===== config.mk =====
export PLATFORM = ihp-sg13g2
export DESIGN_NAME = swd_req_parser_flat
export DESIGN_NICKNAME = d
export VERILOG_FILES = /design/src/rtl/swd_req_parser_pkg.sv /design/src/rtl/swd_req_parser_if.sv /design/src/rtl/swd_req_parser.sv /design/src/flat_wrapper.sv
export SDC_FILE = /design/constraint.sdc
export NUM_CORES = 1
export LEC_CHECK = 0
export BUFFER_PORTS_ARGS = -buffer_cell sg13g2_buf_1
export CORE_MARGIN = 17
export CORE_UTILIZATION = 53
export DETAILED_ROUTE_END_ITERATION = 10
export GPL_TIMING_DRIVEN = 0
export PLACE_DENSITY = 0.78
export SLEW_MARGIN = 10
export SYNTH_ARGS = -nofsm -noshare
export SYNTH_HDL_FRONTEND = slang
export SYNTH_SLANG_ARGS = --single-unit

===== constraint.sdc =====
create_clock -name sck -period 1.25 [get_ports sck]
set_clock_uncertainty 0.15 [all_clocks]
set_input_delay 0.0625 -clock sck [delete_from_list [all_inputs] [get_ports sck]]
set_output_delay 0.0625 -clock sck [all_outputs]
set_load 0.1 [all_outputs]

===== src/rtl/swd_req_parser_pkg.sv =====
// Shared definitions for the SWD request parser and the downstream
// ACK/data-phase engine.
//   link_state_e : FSM state encodings (also exported on link_state)
//   HDR_*        : bit positions within the 8-bit LSB-first request header
//   hdr_good()   : well-formedness check of a complete header
package swd_req_parser_pkg;

    typedef enum logic [2:0] {
        ST_UNSYNC     = 3'd0,
        ST_RESET_SEEN = 3'd1,
        ST_IDLE       = 3'd2,
        ST_HDR        = 3'd3,
        ST_BUSY       = 3'd4
    } link_state_e;

    localparam int unsigned HDR_START  = 0;
    localparam int unsigned HDR_APNDP  = 1;
    localparam int unsigned HDR_RNW    = 2;
    localparam int unsigned HDR_A_LO   = 3;
    localparam int unsigned HDR_A_HI   = 4;
    localparam int unsigned HDR_PARITY = 5;
    localparam int unsigned HDR_STOP   = 6;
    localparam int unsigned HDR_PARK   = 7;

    // Even parity over APnDP, RnW, A[3:2]; stop must be 0, park must be 1.
    function automatic logic hdr_good(input logic [7:0] h);
        return h[HDR_START]
             & ((^h[HDR_A_HI:HDR_APNDP]) == h[HDR_PARITY])
             & ~h[HDR_STOP]
             & h[HDR_PARK];
    endfunction

endpackage


===== src/rtl/swd_req_parser_if.sv =====
// Bit-stream / request bundle between the SWD frontend, the request parser
// and the ACK/data-phase engine.
//   master : frontend/engine side - drives bit_valid, bit_in, phase_done,
//            observes the parser's events, decoded fields and debug state
//   slave  : parser side
interface swd_req_parser_if #(
    parameter int unsigned IDLE_W = 8
) ();
    logic              bit_valid;
    logic              bit_in;
    logic              phase_done;
    logic              line_reset;
    logic              req_valid;
    logic              req_err;
    logic              req_apndp;
    logic              req_rnw;
    logic [1:0]        req_addr;
    logic [IDLE_W-1:0] idle_cnt;
    logic [2:0]        link_state;

    modport master (
        output bit_valid, bit_in, phase_done,
        input  line_reset, req_valid, req_err, req_apndp, req_rnw,
               req_addr, idle_cnt, link_state
    );

    modport slave (
        input  bit_valid, bit_in, phase_done,
        output line_reset, req_valid, req_err, req_apndp, req_rnw,
               req_addr, idle_cnt, link_state
    );
endinterface


===== src/rtl/swd_req_parser.sv =====
// SWD link-state tracker and request-header parser (sck domain).
// Detects line reset (RESET_LEN consecutive ones), counts idle zeros and
// decodes the 8-bit request header, handing off to the ACK/data engine
// until it signals phase_done.
//   sck, rst_n : clock, synchronous active-low reset
//   bus        : slave side of swd_req_parser_if (bit stream in, event
//                pulses, held request fields, idle_cnt, link_state out)
module swd_req_parser
    import swd_req_parser_pkg::*;
#(
    parameter int unsigned RESET_LEN = 50,
    parameter int unsigned IDLE_W    = 8
) (
    input  logic            sck,
    input  logic            rst_n,
    swd_req_parser_if.slave bus
);

    localparam int unsigned       ONES_W    = $clog2(RESET_LEN + 1);
    localparam logic [ONES_W-1:0] ONES_MAX  = ONES_W'(RESET_LEN);
    localparam logic [ONES_W-1:0] ONES_LAST = ONES_W'(RESET_LEN - 1);

    link_state_e       state;
    logic [ONES_W-1:0] ones_cnt;
    logic [6:0]        hdr_sr;
    logic [2:0]        bit_cnt;
    logic [IDLE_W-1:0] idle_cnt;
    logic              line_reset_q;
    logic              req_valid_q;
    logic              req_err_q;
    logic              apndp_q;
    logic              rnw_q;
    logic [1:0]        addr_q;

    logic              reset_hit;
    logic [7:0]        hdr_full;

    always_comb begin
        reset_hit = bus.bit_valid && bus.bit_in && (ones_cnt == ONES_LAST);
        // Earlier bits enter at the top and shift down, so after seven bits
        // the start bit sits at hdr_sr[0] and the incoming bit is the park bit.
        hdr_full  = {bus.bit_in, hdr_sr};
    end

    always_ff @(posedge sck) begin
        if (!rst_n) begin
            state        <= ST_UNSYNC;
            ones_cnt     <= '0;
            hdr_sr       <= '0;
            bit_cnt      <= '0;
            idle_cnt     <= '0;
            line_reset_q <= 1'b0;
            req_valid_q  <= 1'b0;
            req_err_q    <= 1'b0;
            apndp_q      <= 1'b0;
            rnw_q        <= 1'b0;
            addr_q       <= '0;
        end else begin
            line_reset_q <= 1'b0;
            req_valid_q  <= 1'b0;
            req_err_q    <= 1'b0;

            if (bus.bit_valid) begin
                if (!bus.bit_in) begin
                    ones_cnt <= '0;
                end else if (ones_cnt != ONES_MAX) begin
                    ones_cnt <= ones_cnt + ONES_W'(1);
                end

                // Line reset overrides every state, including a header in flight.
                if (reset_hit) begin
                    line_reset_q <= 1'b1;
                    state        <= ST_RESET_SEEN;
                    bit_cnt      <= '0;
                end else begin
                    unique case (state)
                        ST_UNSYNC: ;
                        ST_RESET_SEEN: begin
                            if (!bus.bit_in) begin
                                state    <= ST_IDLE;
                                idle_cnt <= IDLE_W'(1);
                            end
                        end
                        ST_IDLE: begin
                            if (bus.bit_in) begin
                                state   <= ST_HDR;
                                hdr_sr  <= 7'b100_0000;
                                bit_cnt <= 3'd1;
                            end else if (idle_cnt != '1) begin
                                idle_cnt <= idle_cnt + IDLE_W'(1);
                            end
                        end
                        ST_HDR: begin
                            if (bit_cnt == 3'd7) begin
                                bit_cnt <= '0;
                                if (hdr_good(hdr_full)) begin
                                    req_valid_q <= 1'b1;
                                    apndp_q     <= hdr_full[HDR_APNDP];
                                    rnw_q       <= hdr_full[HDR_RNW];
                                    addr_q      <= hdr_full[HDR_A_HI:HDR_A_LO];
                                    state       <= ST_BUSY;
                                end else begin
                                    req_err_q <= 1'b1;
                                    state     <= ST_UNSYNC;
                                end
                            end else begin
                                hdr_sr  <= {bus.bit_in, hdr_sr[6:1]};
                                bit_cnt <= bit_cnt + 3'd1;
                            end
                        end
                        ST_BUSY: begin
                            if (bus.phase_done) begin
                                state    <= ST_IDLE;
                                idle_cnt <= '0;
                            end
                        end
                        default: state <= ST_UNSYNC;
                    endcase
                end
            end
        end
    end

    assign bus.line_reset = line_reset_q;
    assign bus.req_valid  = req_valid_q;
    assign bus.req_err    = req_err_q;
    assign bus.req_apndp  = apndp_q;
    assign bus.req_rnw    = rnw_q;
    assign bus.req_addr   = addr_q;
    assign bus.idle_cnt   = idle_cnt;
    assign bus.link_state = state;

endmodule


===== src/flat_wrapper.sv =====
// flat-port wrapper written by rule: the top's interface ports become plain ports
module swd_req_parser_flat import swd_req_parser_pkg::*;
#(
    parameter int unsigned RESET_LEN = 50,
    parameter int unsigned IDLE_W    = 8
)
  (sck, rst_n, bus_bit_valid, bus_bit_in, bus_phase_done, bus_line_reset, bus_req_valid, bus_req_err, bus_req_apndp, bus_req_rnw, bus_req_addr, bus_idle_cnt, bus_link_state);
  swd_req_parser_if #(.IDLE_W(IDLE_W)) bus_i ();
  input  logic sck;
  input  logic rst_n;
  input wire logic [$bits(bus_i.bit_valid)-1:0] bus_bit_valid;
  input wire logic [$bits(bus_i.bit_in)-1:0] bus_bit_in;
  input wire logic [$bits(bus_i.phase_done)-1:0] bus_phase_done;
  output wire logic [$bits(bus_i.line_reset)-1:0] bus_line_reset;
  output wire logic [$bits(bus_i.req_valid)-1:0] bus_req_valid;
  output wire logic [$bits(bus_i.req_err)-1:0] bus_req_err;
  output wire logic [$bits(bus_i.req_apndp)-1:0] bus_req_apndp;
  output wire logic [$bits(bus_i.req_rnw)-1:0] bus_req_rnw;
  output wire logic [$bits(bus_i.req_addr)-1:0] bus_req_addr;
  output wire logic [$bits(bus_i.idle_cnt)-1:0] bus_idle_cnt;
  output wire logic [$bits(bus_i.link_state)-1:0] bus_link_state;
  assign bus_i.bit_valid = bus_bit_valid;
  assign bus_i.bit_in = bus_bit_in;
  assign bus_i.phase_done = bus_phase_done;
  assign bus_line_reset = bus_i.line_reset;
  assign bus_req_valid = bus_i.req_valid;
  assign bus_req_err = bus_i.req_err;
  assign bus_req_apndp = bus_i.req_apndp;
  assign bus_req_rnw = bus_i.req_rnw;
  assign bus_req_addr = bus_i.req_addr;
  assign bus_idle_cnt = bus_i.idle_cnt;
  assign bus_link_state = bus_i.link_state;
  swd_req_parser #(.RESET_LEN(RESET_LEN), .IDLE_W(IDLE_W)) u_core (.sck(sck), .rst_n(rst_n), .bus(bus_i));
endmodule

* Yosys cells after proc, flatten, opt, wreduce, memory -nomap -nowiden
Index checks and enable logic that the tools add are counted.
Widths: inputs -> output; s select.
** Word-level totals
- Bits in registers :: 34
- Logic and storage cells :: 83
- Output and inout bits :: 18
** Cells by class
- Add/subtract/negate cells :: 3
- Muxes and demuxes :: 24
- Reductions and logical operators :: 15
- Bitwise operators :: 9
- Equality and inequality tests :: 21
** Operator list (count)
- $mux 8 :: 4
- $mux 3 :: 9
- $pmux 8 s3 :: 1
- $pmux 3 s5 :: 1
- $mux 7 :: 2
- $pmux 7 s2 :: 1
- $mux 6 :: 2
- $ne 2x2->1 const B :: 5
- $reduce_and 5->1 :: 2
- $ne 3x2->1 const B :: 3
- $add 8x1->8 const B :: 1
- $ne 8x8->1 const B :: 1
- $reduce_and 7->1 :: 1
- $add 6x1->6 const B :: 1
- $eq 3x2->1 const B :: 2
- $eq 3x3->1 const B :: 2
- $eq 6x6->1 const B :: 1
- $ne 2x1->1 const B :: 3
- $ne 6x6->1 const B :: 1
- $not 1->1 :: 6
- $pmux 3 s2 :: 1
- $reduce_and 6->1 :: 1
- $reduce_bool 3->1 :: 2
- $reduce_or 5->1 :: 1
- other kinds (12) :: 18

* Longest topological paths before layout
Gate-level depths: netlist of the first run.
- Word-level depth :: 9
- Mapped depth :: 7
- Depth with buffers taken out :: 5

* Worst setup path before layout of the first run
OpenSTA, ideal clock, no wires.
- Kind :: register to register
- From :: reg u_core.state[1], in the netlist u_core.bus.link_state[1]
- To :: reg u_core.hdr_sr[0]
- Buffers on the path :: 1
- Period minus slack after synthesis :: 1.735 ns
- Data arrival time :: 1.459 ns
- Cell stages (with the launch flop) :: 7
- Path slack :: -0.485 ns
- Cell sequence :: dfrbpq_1 nand3b_1 nand2b_1 a221oi_1 buf_2 nand3_1 a21oi_1
** On the way
- Word-level cells in the longest chain between the ends :: 3
- Elaborated cells between the ends (all ways) :: 7
- Those cells by class :: eq/ne: 4; mux: 1; reduce/logical: 2
** Ends and longest elaborated chain
- start, declared :: line swd_req_parser.sv:23 : link_state_e state;
- start signal, assigned :: line swd_req_parser.sv:47 : state <= ST_UNSYNC;
- start signal, assigned :: line swd_req_parser.sv:73 : state <= ST_RESET_SEEN;
- start signal, assigned :: line swd_req_parser.sv:80 : state <= ST_IDLE;
- $eq 3x2->1 :: line swd_req_parser.sv:76 : unique case (state)
- $ne 2x2->1 (no source line) / $reduce_bool 2->1 (equally long branches)
- $reduce_and 5->1 (no source line)
- end signal, assigned :: line swd_req_parser.sv:107 : hdr_sr <= {bus.bit_in, hdr_sr[6:1]};
- end, declared :: line swd_req_parser.sv:25 : logic [6:0] hdr_sr;
Several ways; a longest one is shown, not always the timed one.
A chain may end at the register's enable or synchronous reset.

* Worst setup path in the final report of the first run
- From :: reg u_core.state[1], in the netlist u_core.bus.link_state[1]
- To :: reg u_core.idle_cnt[3], in the netlist u_core.bus.idle_cnt[3]
** On the way
- Word-level cells in the longest chain between the ends :: 3
- Elaborated cells between the ends (all ways) :: 10
- Those cells by class :: eq/ne: 7; mux: 1; reduce/logical: 2
** Ends and longest elaborated chain
- $eq 3x2->1 (tied with other cells) :: line swd_req_parser.sv:76
- $ne 2x1->1 (no source line) (tied with other cells)
- $reduce_and 7->1 (no source line)
- end signal, assigned :: line swd_req_parser.sv:90 : idle_cnt <= idle_cnt + IDLE_W'(1);
- end, declared :: line swd_req_parser.sv:27 : logic [IDLE_W-1:0] idle_cnt;
Several ways; a longest one is shown, not always the timed one.

==> metrics.csv, run 1 <==
stage,metric,value,unit
clock_network,H-tree Lvls,3,
place,I/O Buffers,21,
sta,Min Hold Slack,0.0829,ns
sta,Setup WS post-layout,-0.218,ns
sta,Worst slew margin,0.829,
global_routing,gr ovfl total,0,
layout,share of layout cells above drive strength 1,0.175,
synth,flip-flop and latch count after synthesis,34,
setup_path,"setup slack, reg-to-reg",-0.22,ns
layout,Final Non-Filler Cells,377,
layout,fin area,5090,um^2
layout,number of diodes,0,
global_routing,largest net degree at the start of global routing,9,
floorplan,Die W,117,um
floorplan,Die Y,117,um
floorplan,CORE AREA,6550,um^2
setup_path,Required @ worst endpoint,1.21,ns
floorplan,Starting Density,0.560,
run,max-cap violations,0,
clock_network,Worst-path clk slew,0.05,ns
sta,max-fanout violation count,0,
status,failing checks,setup timing,
floorplan,die area,13700,um^2
synth,ys flop type,dfrbpq_1,
global_routing,gr usage total,0.0816,
setup_path,R2R cell count,9,
place,Placer Congestion,0.447,
setup_path,worst r2r src,u_core.bus.link_state[1],
synth,Synth Instances,242,
setup_path,crit path launch,u_core.bus.link_state[1],
place,DP HPWL,5040,um
synth,"Seq/Total Area, Yosys",0.454,
synth,synth cell count leaders,"dfrbpq_1, a21oi_1, and2_1, o21ai_1, nand3_1",
sta,unrepaired setup endpoints after global routing,true,
worst_hold_path,Hold Startpoint,bus_bit_in,
clock_network,total CTS buffers,9,
sta,Final Setup Violations,26,
setup_path,crit path max fanout,8,
synth,top-count cell post-synth,dfrbpq_1,
sta,period utilization,1.17,
global_routing,first-pass GRT wire length,12600,um
floorplan,Tapcell Cnt,0,
power,worst ir drop on vdd,9.30,mV
drt,remaining antenna violation count after routing,0,
sta,f_max,681,MHz
sta,Tmin final,1.47,ns
clock_network,CTS Buffer Depth,2,
worst_hold_path,Worst Hold Class,primary input to flip-flop,
setup_path,arrival time of the worst setup path,1.43,ns
drt,final WL,8710,um
place,DP Worst Slack,-0.635,ns
sta,Hold Fails Final Rpt,0,
clock_network,clock sinks,34,
global_routing,vias in the first global route,2063,
worst_hold_path,hold path cells,5,
floorplan,Core Rows,21,
drt,vias,2237,
sta,Worst-Margin Slew,0.428,ns
setup_path,crit end category,flip-flop,
drt,WL/cell,23.1,um
power,pwr dens,419,nW/um^2
synth,synth unique cells,30,
drt,DRT Pass-1 Iters,4,
power,leak pwr,126,nW
synth,Synth area leaders,"dfrbpq_1, a21oi_1, and2_1",
place,Placed Area,4170,um^2
drt,drt initial violations,188,
drt,Vias/cell,5.93,
floorplan,# IOs,23,
clock_network,TritonCTS clock tree,built,
clock_network,Worst-Skew Late Latency,0.23,ns
clock_network,CTS Root Cell,buf_4,
synth,post-synth top area cell,dfrbpq_1,
synth,Syn. warnings,1,
status,status,finished with violations,
setup_path,Worst Setup Start Kind,flip-flop,
synth,Avg Inst Size Synth,15.2,um^2
layout,fin util,0.777,
setup_path,FF-to-FF End,u_core.bus.idle_cnt[3],
synth,top cell type's share of synthesized area,0.454,
layout,Syn-to-layout area delta,38.6,%
worst_hold_path,hold endpoint,u_core.ones_cnt[1],
synth,area of the mapped netlist,3670,um^2
layout,Final #Nets,377,
sta,max-slew violations,0,
place,placed cell count,308,
drt,drt drc,0,
global_routing,antenna violations before repair,0,
setup_path,Crit Path Category,flip-flop to flip-flop,
==> cell families (layout without fill, tap and decap cells) <==
kind of cell | count (synthesis) | in the layout | share of synthesized area
muxes | 5 | 5 | 0.0247
buffers and inverters | 23 | 125 | 0.0435
xor gates and xnor gates | 4 | 4 | 0.0158
AOI/OAI and AO/OA | 51 | 51 | 0.138
DFF | 34 | 34 | 0.454
and+or+nand+nor | 124 | 124 | 0.322
other | 1 | 34 | 0.00198
==> worst max path at each step <==
| stage | to | slack (ns) | cells past startpoint |
|---|---|---|---|
| 3_5_place_dp | u_core.hdr_sr[4] | -0.63 | 8 |
| 3_3_place_gp | u_core.hdr_sr[0] | -0.39 | 6 |
| 4_1_cts | u_core.hdr_sr[0] | -0.13 | 8 |
| 5_1_grt | u_core.bus.idle_cnt[3] | -0.31 | 9 |
| 2_1_floorplan | u_core.hdr_sr[0] | -0.27 | 6 |
| 6_report | u_core.bus.idle_cnt[3] | -0.22 | 9 |
==> registers in the layout, indices dropped and copies added, names as in the netlist <==
register,flops
u_core.ones_cnt,6
u_core.bus.req_rnw,1
u_core.bus.req_apndp,1
u_core.bus.req_valid,1
u_core.hdr_sr,7
u_core.bit_cnt,3
u_core.bus.line_reset,1
u_core.bus.req_err,1
u_core.bus.link_state,3
u_core.bus.req_addr,2
u_core.bus.idle_cnt,8
==> what timing repair did <==
action	in CTS	in global routing
setup buffers	42	17
pin swaps	19	25
gates resized for setup	30	32
hold buffers	2	0
setup endpoints to repair	28	31
hold endpoints to repair	1	0
==> cell usage in the layout, fill, tap and decap left out, types with 2 or more instances in the layout <==
master / n
dfrbpq_2: 10
buf_4: 13
nand2b_1: 10
tiehi: 34
a221oi_1: 4
nand4_1: 7
nand3b_1: 8
nand2_1: 12
a21o_1: 5
buf_8: 9
and4_1: 2
buf_2: 8
nor2_1: 11
o21ai_1: 17
nor4_2: 4
a21oi_2: 4
and2_1: 18
xor2_1: 2
nand3_1: 14
or2_1: 2
or3_1: 5
nor3_2: 4
nor2b_1: 4
a22oi_1: 3
nor3_1: 10
dlygate4sd3_1: 2
buf_1: 75
inv_1: 15
nor2b_2: 3
xnor2_1: 2
dfrbpq_1: 24
and2_2: 2
a21oi_1: 18
mux2_1: 5
nand2b_2: 3
==> report_power, final <==
| group | switching, mW | internal, mW | total [mW] |
|---|---|---|---|
| clock network | 0.291 | 0.287 | 0.578 |
| registers | 0.00308 | 1.47 | 1.48 |
| logic | 0.0560 | 0.0218 | 0.0779 |
| total | 0.350 | 1.78 | 2.13 |
==> layout make-up <==
type | instances | area, um^2
Multi-Input combinational cell | 184 | 1960
Buffer | 11 | 140
Sequential cell | 34 | 1680
Clock inverter | 6 | 32.7
Fill cell | 273 | 1460
Inverter | 11 | 67.1
Tie cell | 34 | 247
Timing Repair Buffer | 87 | 818
Clock buffer | 10 | 138
==> stage by stage <==
step	TNS (ns)	power [mW]
CTS	-1.52	2.13
floorplan	-4.35	1.53
detailed placement	-8.85	1.56
global placement	-5.56	1.55
finish	-3.25	2.13
global route	-5.34	2.21
==> per-layer routing <==
metal	GRT usage	part of all wire	wire length [um]	up-vias
Metal4	0.00138	0.12	1010	0
Metal1	-	-	-	1116
Metal2	0.226	0.49	4290	984
Metal5	0	0	0	-
Metal3	0.114	0.39	3400	137
==> critical path: stages, from the launching register on <==
cell and delay (ns):
dfrbpq_2 0.21, buf_8 0.08, buf_1 0.08, buf_1 0.08, xor2_1 0.10, a22oi_1 0.11
nand3b_1 0.14, buf_4 0.13, nor3_1 0.16, o21ai_1 0.11
(Power assumes the default switching activity.)
==> run 2: changes to the inputs <==
--- a/config.mk
+++ b/config.mk
@@ -6,8 +6,10 @@
 export NUM_CORES = 1
 export LEC_CHECK = 0
 export BUFFER_PORTS_ARGS = -buffer_cell sg13g2_buf_1
+export CELL_PAD_IN_SITES_DETAIL_PLACEMENT = 1
+export CELL_PAD_IN_SITES_GLOBAL_PLACEMENT = 1
 export CORE_MARGIN = 17
-export CORE_UTILIZATION = 53
+export CORE_UTILIZATION = 42
 export DETAILED_ROUTE_END_ITERATION = 10
 export GPL_TIMING_DRIVEN = 0
 export PLACE_DENSITY = 0.78
==> run 2 against run 1 <==
Against the previous run: the flow still finishes with violations (setup timing); largest cell class unchanged; critical path type unchanged; flip-flop and latch count unchanged; total power increased by 0.33%; fmax increased by 1.6%; first-iteration DRC count increased by 3.7%; worst hold slack improved by 0.0097 ns; via count increased by 1.4%; die area increased by 18%; final cell count decreased by 1.1%.
==> metrics.csv, run 2 (synthesized netlist as in run 1, its figures left out) <==
stage,metric,value,unit
layout,fin util,0.610,
global_routing,first-pass GRT wire length,14600,um
global_routing,GR Layer Usage Metal3,0.116,
drt,Vias/cell,6.08,
layout,Largest register FFs,8,
floorplan,Starting Density,0.435,
setup_path,R2R cell count,8,
status,failing checks,setup timing,
layout,Syn-to-layout area delta,40.3,%
sta,period utilization,1.16,
layout,share of layout cells above drive strength 1,0.217,
global_routing,largest net degree at the start of global routing,9,
place,DP HPWL,5740,um
setup_path,worst r2r src,u_core.bus.link_state[1],
power,pwr dens,415,nW/um^2
setup_path,arrival time of the worst setup path,1.38,ns
run,max-cap violations,0,
floorplan,CORE AREA,8450,um^2
layout,fin area,5150,um^2
floorplan,Die W,128,um
global_routing,vias in the first global route,2195,
drt,drt drc,0,
sta,Worst-Margin Slew,0.425,ns
setup_path,crit path max fanout,6,
clock_network,total CTS buffers,9,
global_routing,gr usage total,0.0827,
power,Int Pwr,1.78,mW
floorplan,Tapcell Cnt,0,
drt,WL/cell,26.8,um
power,Sw Pwr,357,uW
layout,number of diodes,0,
sta,unrepaired setup endpoints after global routing,true,
layout,"commonest non-fill, non-tap cell in the layout",buf_1,
setup_path,crit end category,flip-flop,
global_routing,antenna violations before repair,0,
power,Power Total,2.14,mW
sta,max-slew violations,0,
drt,vias,2268,
floorplan,# IOs,23,
drt,DRT Pass-1 Iters,4,
clock_network,TritonCTS clock tree,built,
status,status,finished with violations,
drt,Metal2 wire length,5600,um
sta,Final TNS setup,-3.36,ns
sta,Final Setup Violations,25,
clock_network,H-tree Lvls,3,
layout,Biggest register,u_core.bus.idle_cnt,
setup_path,worst setup path end,u_core.bus.idle_cnt[0],
power,Comb power frac,0.038,
power,leak pwr,190,nW
global_routing,Metal2 Use GR,0.227,
clock_network,Worst-path clk slew,0.05,ns
drt,drt initial violations,195,
floorplan,Core Rows,24,
drt,Metal4 WL,571,um
place,Placed Area,4170,um^2
setup_path,Required @ worst endpoint,1.19,ns
layout,Largest regs,"u_core.bus.idle_cnt x8, u_core.hdr_sr x7, u_core.ones_cnt x6",
setup_path,Crit Path Category,flip-flop to flip-flop,
layout,most frequent cells in the layout,"buf_1, tiehi, dfrbpq_1",
setup_path,"setup slack, reg-to-reg",-0.20,ns
sta,max-fanout violation count,0,
drt,routed wl Metal3,3830,um
setup_path,crit path launch,u_core.bus.link_state[1],
place,Placer Congestion,0.448,
sta,Tmin final,1.45,ns
place,I/O Buffers,21,
global_routing,gr ovfl total,0,
power,worst ir drop on vdd,4.97,mV
clock_network,clock sinks,34,
power,Switching Share,0.167,
power,Clock Power Share,0.272,
power,Seq pwr share,0.690,
floorplan,Die Y,128,um
sta,Worst slew margin,0.831,
drt,final WL,10000,um
worst_hold_path,Worst Hold Class,primary input to flip-flop,
setup_path,Worst Setup Start Kind,flip-flop,
sta,Setup WS post-layout,-0.196,ns
layout,Final #Nets,373,
floorplan,die area,16300,um^2
setup_path,FF-to-FF End,u_core.bus.idle_cnt[0],
clock_network,Worst-Skew Late Latency,0.23,ns
drt,remaining antenna violation count after routing,0,
sta,Hold Fails Final Rpt,0,
clock_network,CTS Root Cell,buf_4,
global_routing,Metal4 usage,0.000880,
clock_network,CTS Buffer Depth,2,
sta,f_max,692,MHz
global_routing,GRT Max-Usage Layer,Metal2,
==> run 2: cell count changes in the layout (fill, tap and decap cells not counted), moves of 2 or more <==
cell | before | now
buf_1 | 75 | 67
buf_2 | 8 | 10
buf_8 | 9 | 11
dfrbpq_1 | 24 | 22
dfrbpq_2 | 10 | 12
nor2_1 | 11 | 9
nor2_2 | 0 | 2
nor3_1 | 10 | 8
nor3_2 | 4 | 6
==> run 2: power groups by stage <==
stage	Combinational (mW)	Sequential, mW	Clock, mW
6_report	0.0813	1.48	0.582
3_3_place_gp	0.0599	1.49	0
3_5_place_dp	0.0652	1.49	0
5_1_grt	0.0907	1.47	0.646
4_1_cts	0.0722	1.48	0.593
2_1_floorplan	0.0416	1.49	0
==> run 2: routing by layer <==
layer,vias to the layer above,part of all wire
Metal1,1102,-
Metal2,1082,0.56
Metal3,84,0.38
Metal4,0,0.057
Metal5,-,0
==> run 2: timing repair <==
| item | 4_1_cts | 5_1_grt |
|---|---|---|
| setup buffers | 38 | 17 |
| pin swaps | 34 | 23 |
| endpoints found under the setup margin | 28 | 30 |
| hold endpoints to repair | 2 | 0 |
| hold buffers | 2 | 0 |
| gates resized for setup | 50 | 31 |
| cloned | 0 | 0 |
==> run 2: how the worst min path moves through the flow <==
stage / from / endpoint / depth (start not counted) / slack (ns)
2_1_floorplan: rst_n / u_core.bus.link_state[2] / 3 / 0.07
3_3_place_gp: u_core.hdr_sr[0] / u_core.hdr_sr[0] / 2 / 0.15
3_5_place_dp: u_core.bus.idle_cnt[5] / u_core.bus.idle_cnt[5] / 2 / 0.15
4_1_cts: bus_bit_in / u_core.ones_cnt[2] / 5 / 0.06
5_1_grt: bus_bit_in / u_core.ones_cnt[2] / 5 / 0.08
6_report: bus_bit_in / u_core.ones_cnt[2] / 5 / 0.09
==> run 2: critical path, stage by stage, from the launching register on <==
cell	delay, ns
dfrbpq_2	0.20
buf_8	0.08
nor2b_2	0.13
buf_1	0.10
and2_2	0.14
buf_1	0.08
and4_2	0.26
nor4_2	0.07
nor3_1	0.10
==> run 2: area by class of cell <==
class / instances / area [um^2]
fillers: 596 / 3300
multi-input cells: 184 / 2010
flip-flops and latches: 34 / 1690
repair buffers: 83 / 826
tie cells: 34 / 247
plain buffers: 11 / 140
clock buffers: 10 / 138
inverters: 11 / 74.4
clock inverters: 6 / 32.7
==> run 2: per-stage QoR <==
stage / std cells / worst slack (ns) / hold slack (ns)
2_1_floorplan: 275 / -0.271 / 0.0730
3_3_place_gp: 296 / -0.391 / 0.146
3_5_place_dp: 308 / -0.615 / 0.150
4_1_cts: 363 / -0.161 / 0.0570
5_1_grt: 373 / -0.251 / 0.0845
6_report: 373 / -0.196 / 0.0926
==> run 3: changes to the inputs <==
--- a/config.mk
+++ b/config.mk
@@ -6,13 +6,14 @@
 export NUM_CORES = 1
 export LEC_CHECK = 0
 export BUFFER_PORTS_ARGS = -buffer_cell sg13g2_buf_1
+export CAP_MARGIN = 0
 export CELL_PAD_IN_SITES_DETAIL_PLACEMENT = 1
 export CELL_PAD_IN_SITES_GLOBAL_PLACEMENT = 1
 export CORE_MARGIN = 17
 export CORE_UTILIZATION = 42
 export DETAILED_ROUTE_END_ITERATION = 10
 export GPL_TIMING_DRIVEN = 0
-export PLACE_DENSITY = 0.78
+export PLACE_DENSITY = 0.73
 export SLEW_MARGIN = 10
 export SYNTH_ARGS = -nofsm -noshare
 export SYNTH_HDL_FRONTEND = slang
==> constraint.sdc (replaced) <==
create_clock -name sck -period 1.25 [get_ports sck]
set_clock_uncertainty 0.15 [all_clocks]
set_input_delay 0.0625 -clock sck [delete_from_list [all_inputs] [get_ports sck]]
set_output_delay 0.0625 -clock sck [all_outputs]
set_load 0.05 [all_outputs]
==> run 3 against run 2 <==
Against the previous run: global-route usage down 0.50 points; utilization up 1.1 points; the run still ends with setup timing unresolved; sequential power about the same; clock power about the same; setup slack better by 0.035 ns; flip-flop and latch count unchanged; sequential share of layout area down 0.58 points; critical path depth up 2; total power down 0.14%.
==> metrics.csv, run 3 (synthesized netlist as in run 1, its figures left out) <==
stage,metric,value,unit
power,Switching Share,0.165,
drt,final WL,9290,um
power,leak pwr,190,nW
layout,share of layout cells above drive strength 1,0.218,
clock_network,H-tree Lvls,3,
setup_path,crit path max fanout,4,
sta,Min Hold Slack,0.0805,ns
sta,Worst slew margin,0.909,
place,I/O Buffers,21,
floorplan,# IOs,23,
sta,Final Setup Violations,27,
layout,"commonest non-fill, non-tap cell in the layout",buf_1,
layout,most frequent cells in the layout,"buf_1, tiehi, dfrbpq_1",
place,Placer Congestion,0.452,
worst_hold_path,hold endpoint,u_core.ones_cnt[2],
layout,Final #Nets,380,
layout,Largest regs,"u_core.bus.idle_cnt x8, u_core.hdr_sr x7, u_core.ones_cnt x6",
clock_network,Worst-Skew Late Latency,0.23,ns
layout,number of diodes,0,
status,failing checks,setup timing,
clock_network,total CTS buffers,9,
setup_path,crit end category,flip-flop,
power,Seq pwr share,0.691,
sta,max-fanout violation count,0,
floorplan,Core Rows,24,
sta,max-slew violations,0,
global_routing,first-pass GRT wire length,14000,um
drt,Metal4 WL,515,um
layout,Biggest register,u_core.bus.idle_cnt,
layout,fin util,0.621,
layout,filler instances,578,
layout,Syn-to-layout area delta,42.8,%
setup_path,max incr delay on CP,0.21,ns
sta,Final TNS setup,-2.47,ns
worst_hold_path,Hold Startpoint,bus_bit_in,
setup_path,worst r2r src,u_core.bus.link_state[1],
floorplan,Die W,128,um
sta,Setup WS post-layout,-0.161,ns
global_routing,largest net degree at the start of global routing,9,
global_routing,gr usage total,0.0777,
setup_path,Required @ worst endpoint,1.21,ns
layout,Largest register FFs,8,
setup_path,CP cell instances,buf_8 > nor2b_2 > buf_1 > and2_2 > buf_8 > buf_1 > nand4_1 > buf_2 > nand4_1 > o21ai_1,
drt,drt drc,0,
place,DP Worst Slack,-0.616,ns
floorplan,Die Y,128,um
worst_hold_path,hold path cells,5,
sta,Hold Fails Final Rpt,0,
setup_path,CP top delay family,buffers and inverters,
status,status,finished with violations,
global_routing,antenna violations before repair,0,
setup_path,Crit Path Category,flip-flop to flip-flop,
sta,Worst-Margin Slew,0.227,ns
drt,drt initial violations,123,
setup_path,arrival time of the worst setup path,1.37,ns
clock_network,clock sinks,34,
setup_path,CP Buf/Inv Count,5,
setup_path,Worst Setup Start Kind,flip-flop,
drt,top sig layer,Metal5,
sta,unrepaired setup endpoints after global routing,true,
clock_network,CTS Buffer Depth,2,
power,Clock Power Share,0.271,
drt,remaining antenna violation count after routing,0,
floorplan,CORE AREA,8450,um^2
clock_network,Worst-path clk slew,0.05,ns
power,pwr dens,407,nW/um^2
drt,DRT Pass-1 Iters,4,
run,max-cap violations,0,
sta,Tmin final,1.41,ns
global_routing,gr ovfl total,0,
floorplan,Starting Density,0.435,
global_routing,vias in the first global route,2212,
setup_path,FF-to-FF End,u_core.bus.idle_cnt[1],
floorplan,die area,16300,um^2
setup_path,cell with the largest stage delay on the worst path,dfrbpq_2,
floorplan,Tapcell Cnt,0,
power,Int Pwr,1.78,mW
power,Power Total,2.14,mW
drt,Metal2 wire length,4900,um
clock_network,CTS Root Cell,buf_4,
sta,period utilization,1.13,
clock_network,TritonCTS clock tree,built,
power,Sw Pwr,353,uW
sta,f_max,709,MHz
worst_hold_path,Worst Hold Class,primary input to flip-flop,
drt,routed wl Metal3,3850,um
drt,Vias/cell,5.78,
drt,WL/cell,24.4,um
place,DP HPWL,5630,um
setup_path,"setup slack, reg-to-reg",-0.16,ns
power,Comb power frac,0.038,
drt,vias,2196,
power,worst ir drop on vdd,2.80,mV
setup_path,R2R cell count,10,
[run 3: how the worst max path moves through the flow]
stage,startpoint,endpoint,cells past startpoint
CTS,u_core.bus.link_state[2],u_core.hdr_sr[0],8
floorplan,u_core.bus.link_state[1],u_core.hdr_sr[0],6
detailed placement,u_core.bus.link_state[2],u_core.hdr_sr[4],8
global route,u_core.bus.link_state[1],u_core.bus.idle_cnt[1],10
finish,u_core.bus.link_state[1],u_core.bus.idle_cnt[1],10
global placement,u_core.bus.link_state[1],u_core.hdr_sr[1],6
[run 3: worst reg2reg max path, stage by stage, from the launching register on]
cell	delay (ns)
dfrbpq_2	0.21
buf_8	0.08
nor2b_2	0.13
buf_1	0.10
and2_2	0.13
buf_8	0.08
buf_1	0.06
nand4_1	0.11
buf_2	0.13
nand4_1	0.07
o21ai_1	0.05
[run 3: timing repair]
item | 4_1_cts | 5_1_grt
hold buffers | 2 | 0
setup buffers | 40 | 25
gates resized for setup | 42 | 27
endpoints found under the setup margin | 28 | 31
hold endpoints to repair | 2 | 0
pin swaps | 23 | 35
[run 3: layout make-up]
class	count	area [um^2]	share of cell area
Tie cell	34	247	0.0471
Clock buffer	10	138	0.0263
Clock inverter	6	32.7	0.00623
Inverter	11	63.5	0.0121
Multi-Input combinational cell	184	2020	0.384
Buffer	12	163	0.0311
Sequential cell	34	1690	0.322
Timing Repair Buffer	89	896	0.171
[run 3: stage by stage]
| stage | area [um^2] | instances |
|---|---|---|
| 3_5_place_dp | 4220 | 308 |
| 5_1_grt | 5240 | 380 |
| 3_3_place_gp | 4130 | 296 |
| 2_1_floorplan | 3980 | 275 |
| 6_report | 5240 | 380 |
| 4_1_cts | 4960 | 363 |
[run 3: power by group through the flow]
stage	sequential, mW	combinational (mW)	clock [mW]
2_1_floorplan	1.49	0.0416	0
3_3_place_gp	1.49	0.0608	0
3_5_place_dp	1.49	0.0664	0
4_1_cts	1.48	0.0740	0.599
5_1_grt	1.47	0.0916	0.651
6_report	1.48	0.0813	0.579
[run 3: layer usage]
| metal | vias to the layer above | track usage |
|---|---|---|
| Metal3 | 80 | 0.118 |
| Metal2 | 996 | 0.203 |
| Metal5 | - | 0 |
| Metal4 | 2 | 0 |
| Metal1 | 1118 | - |
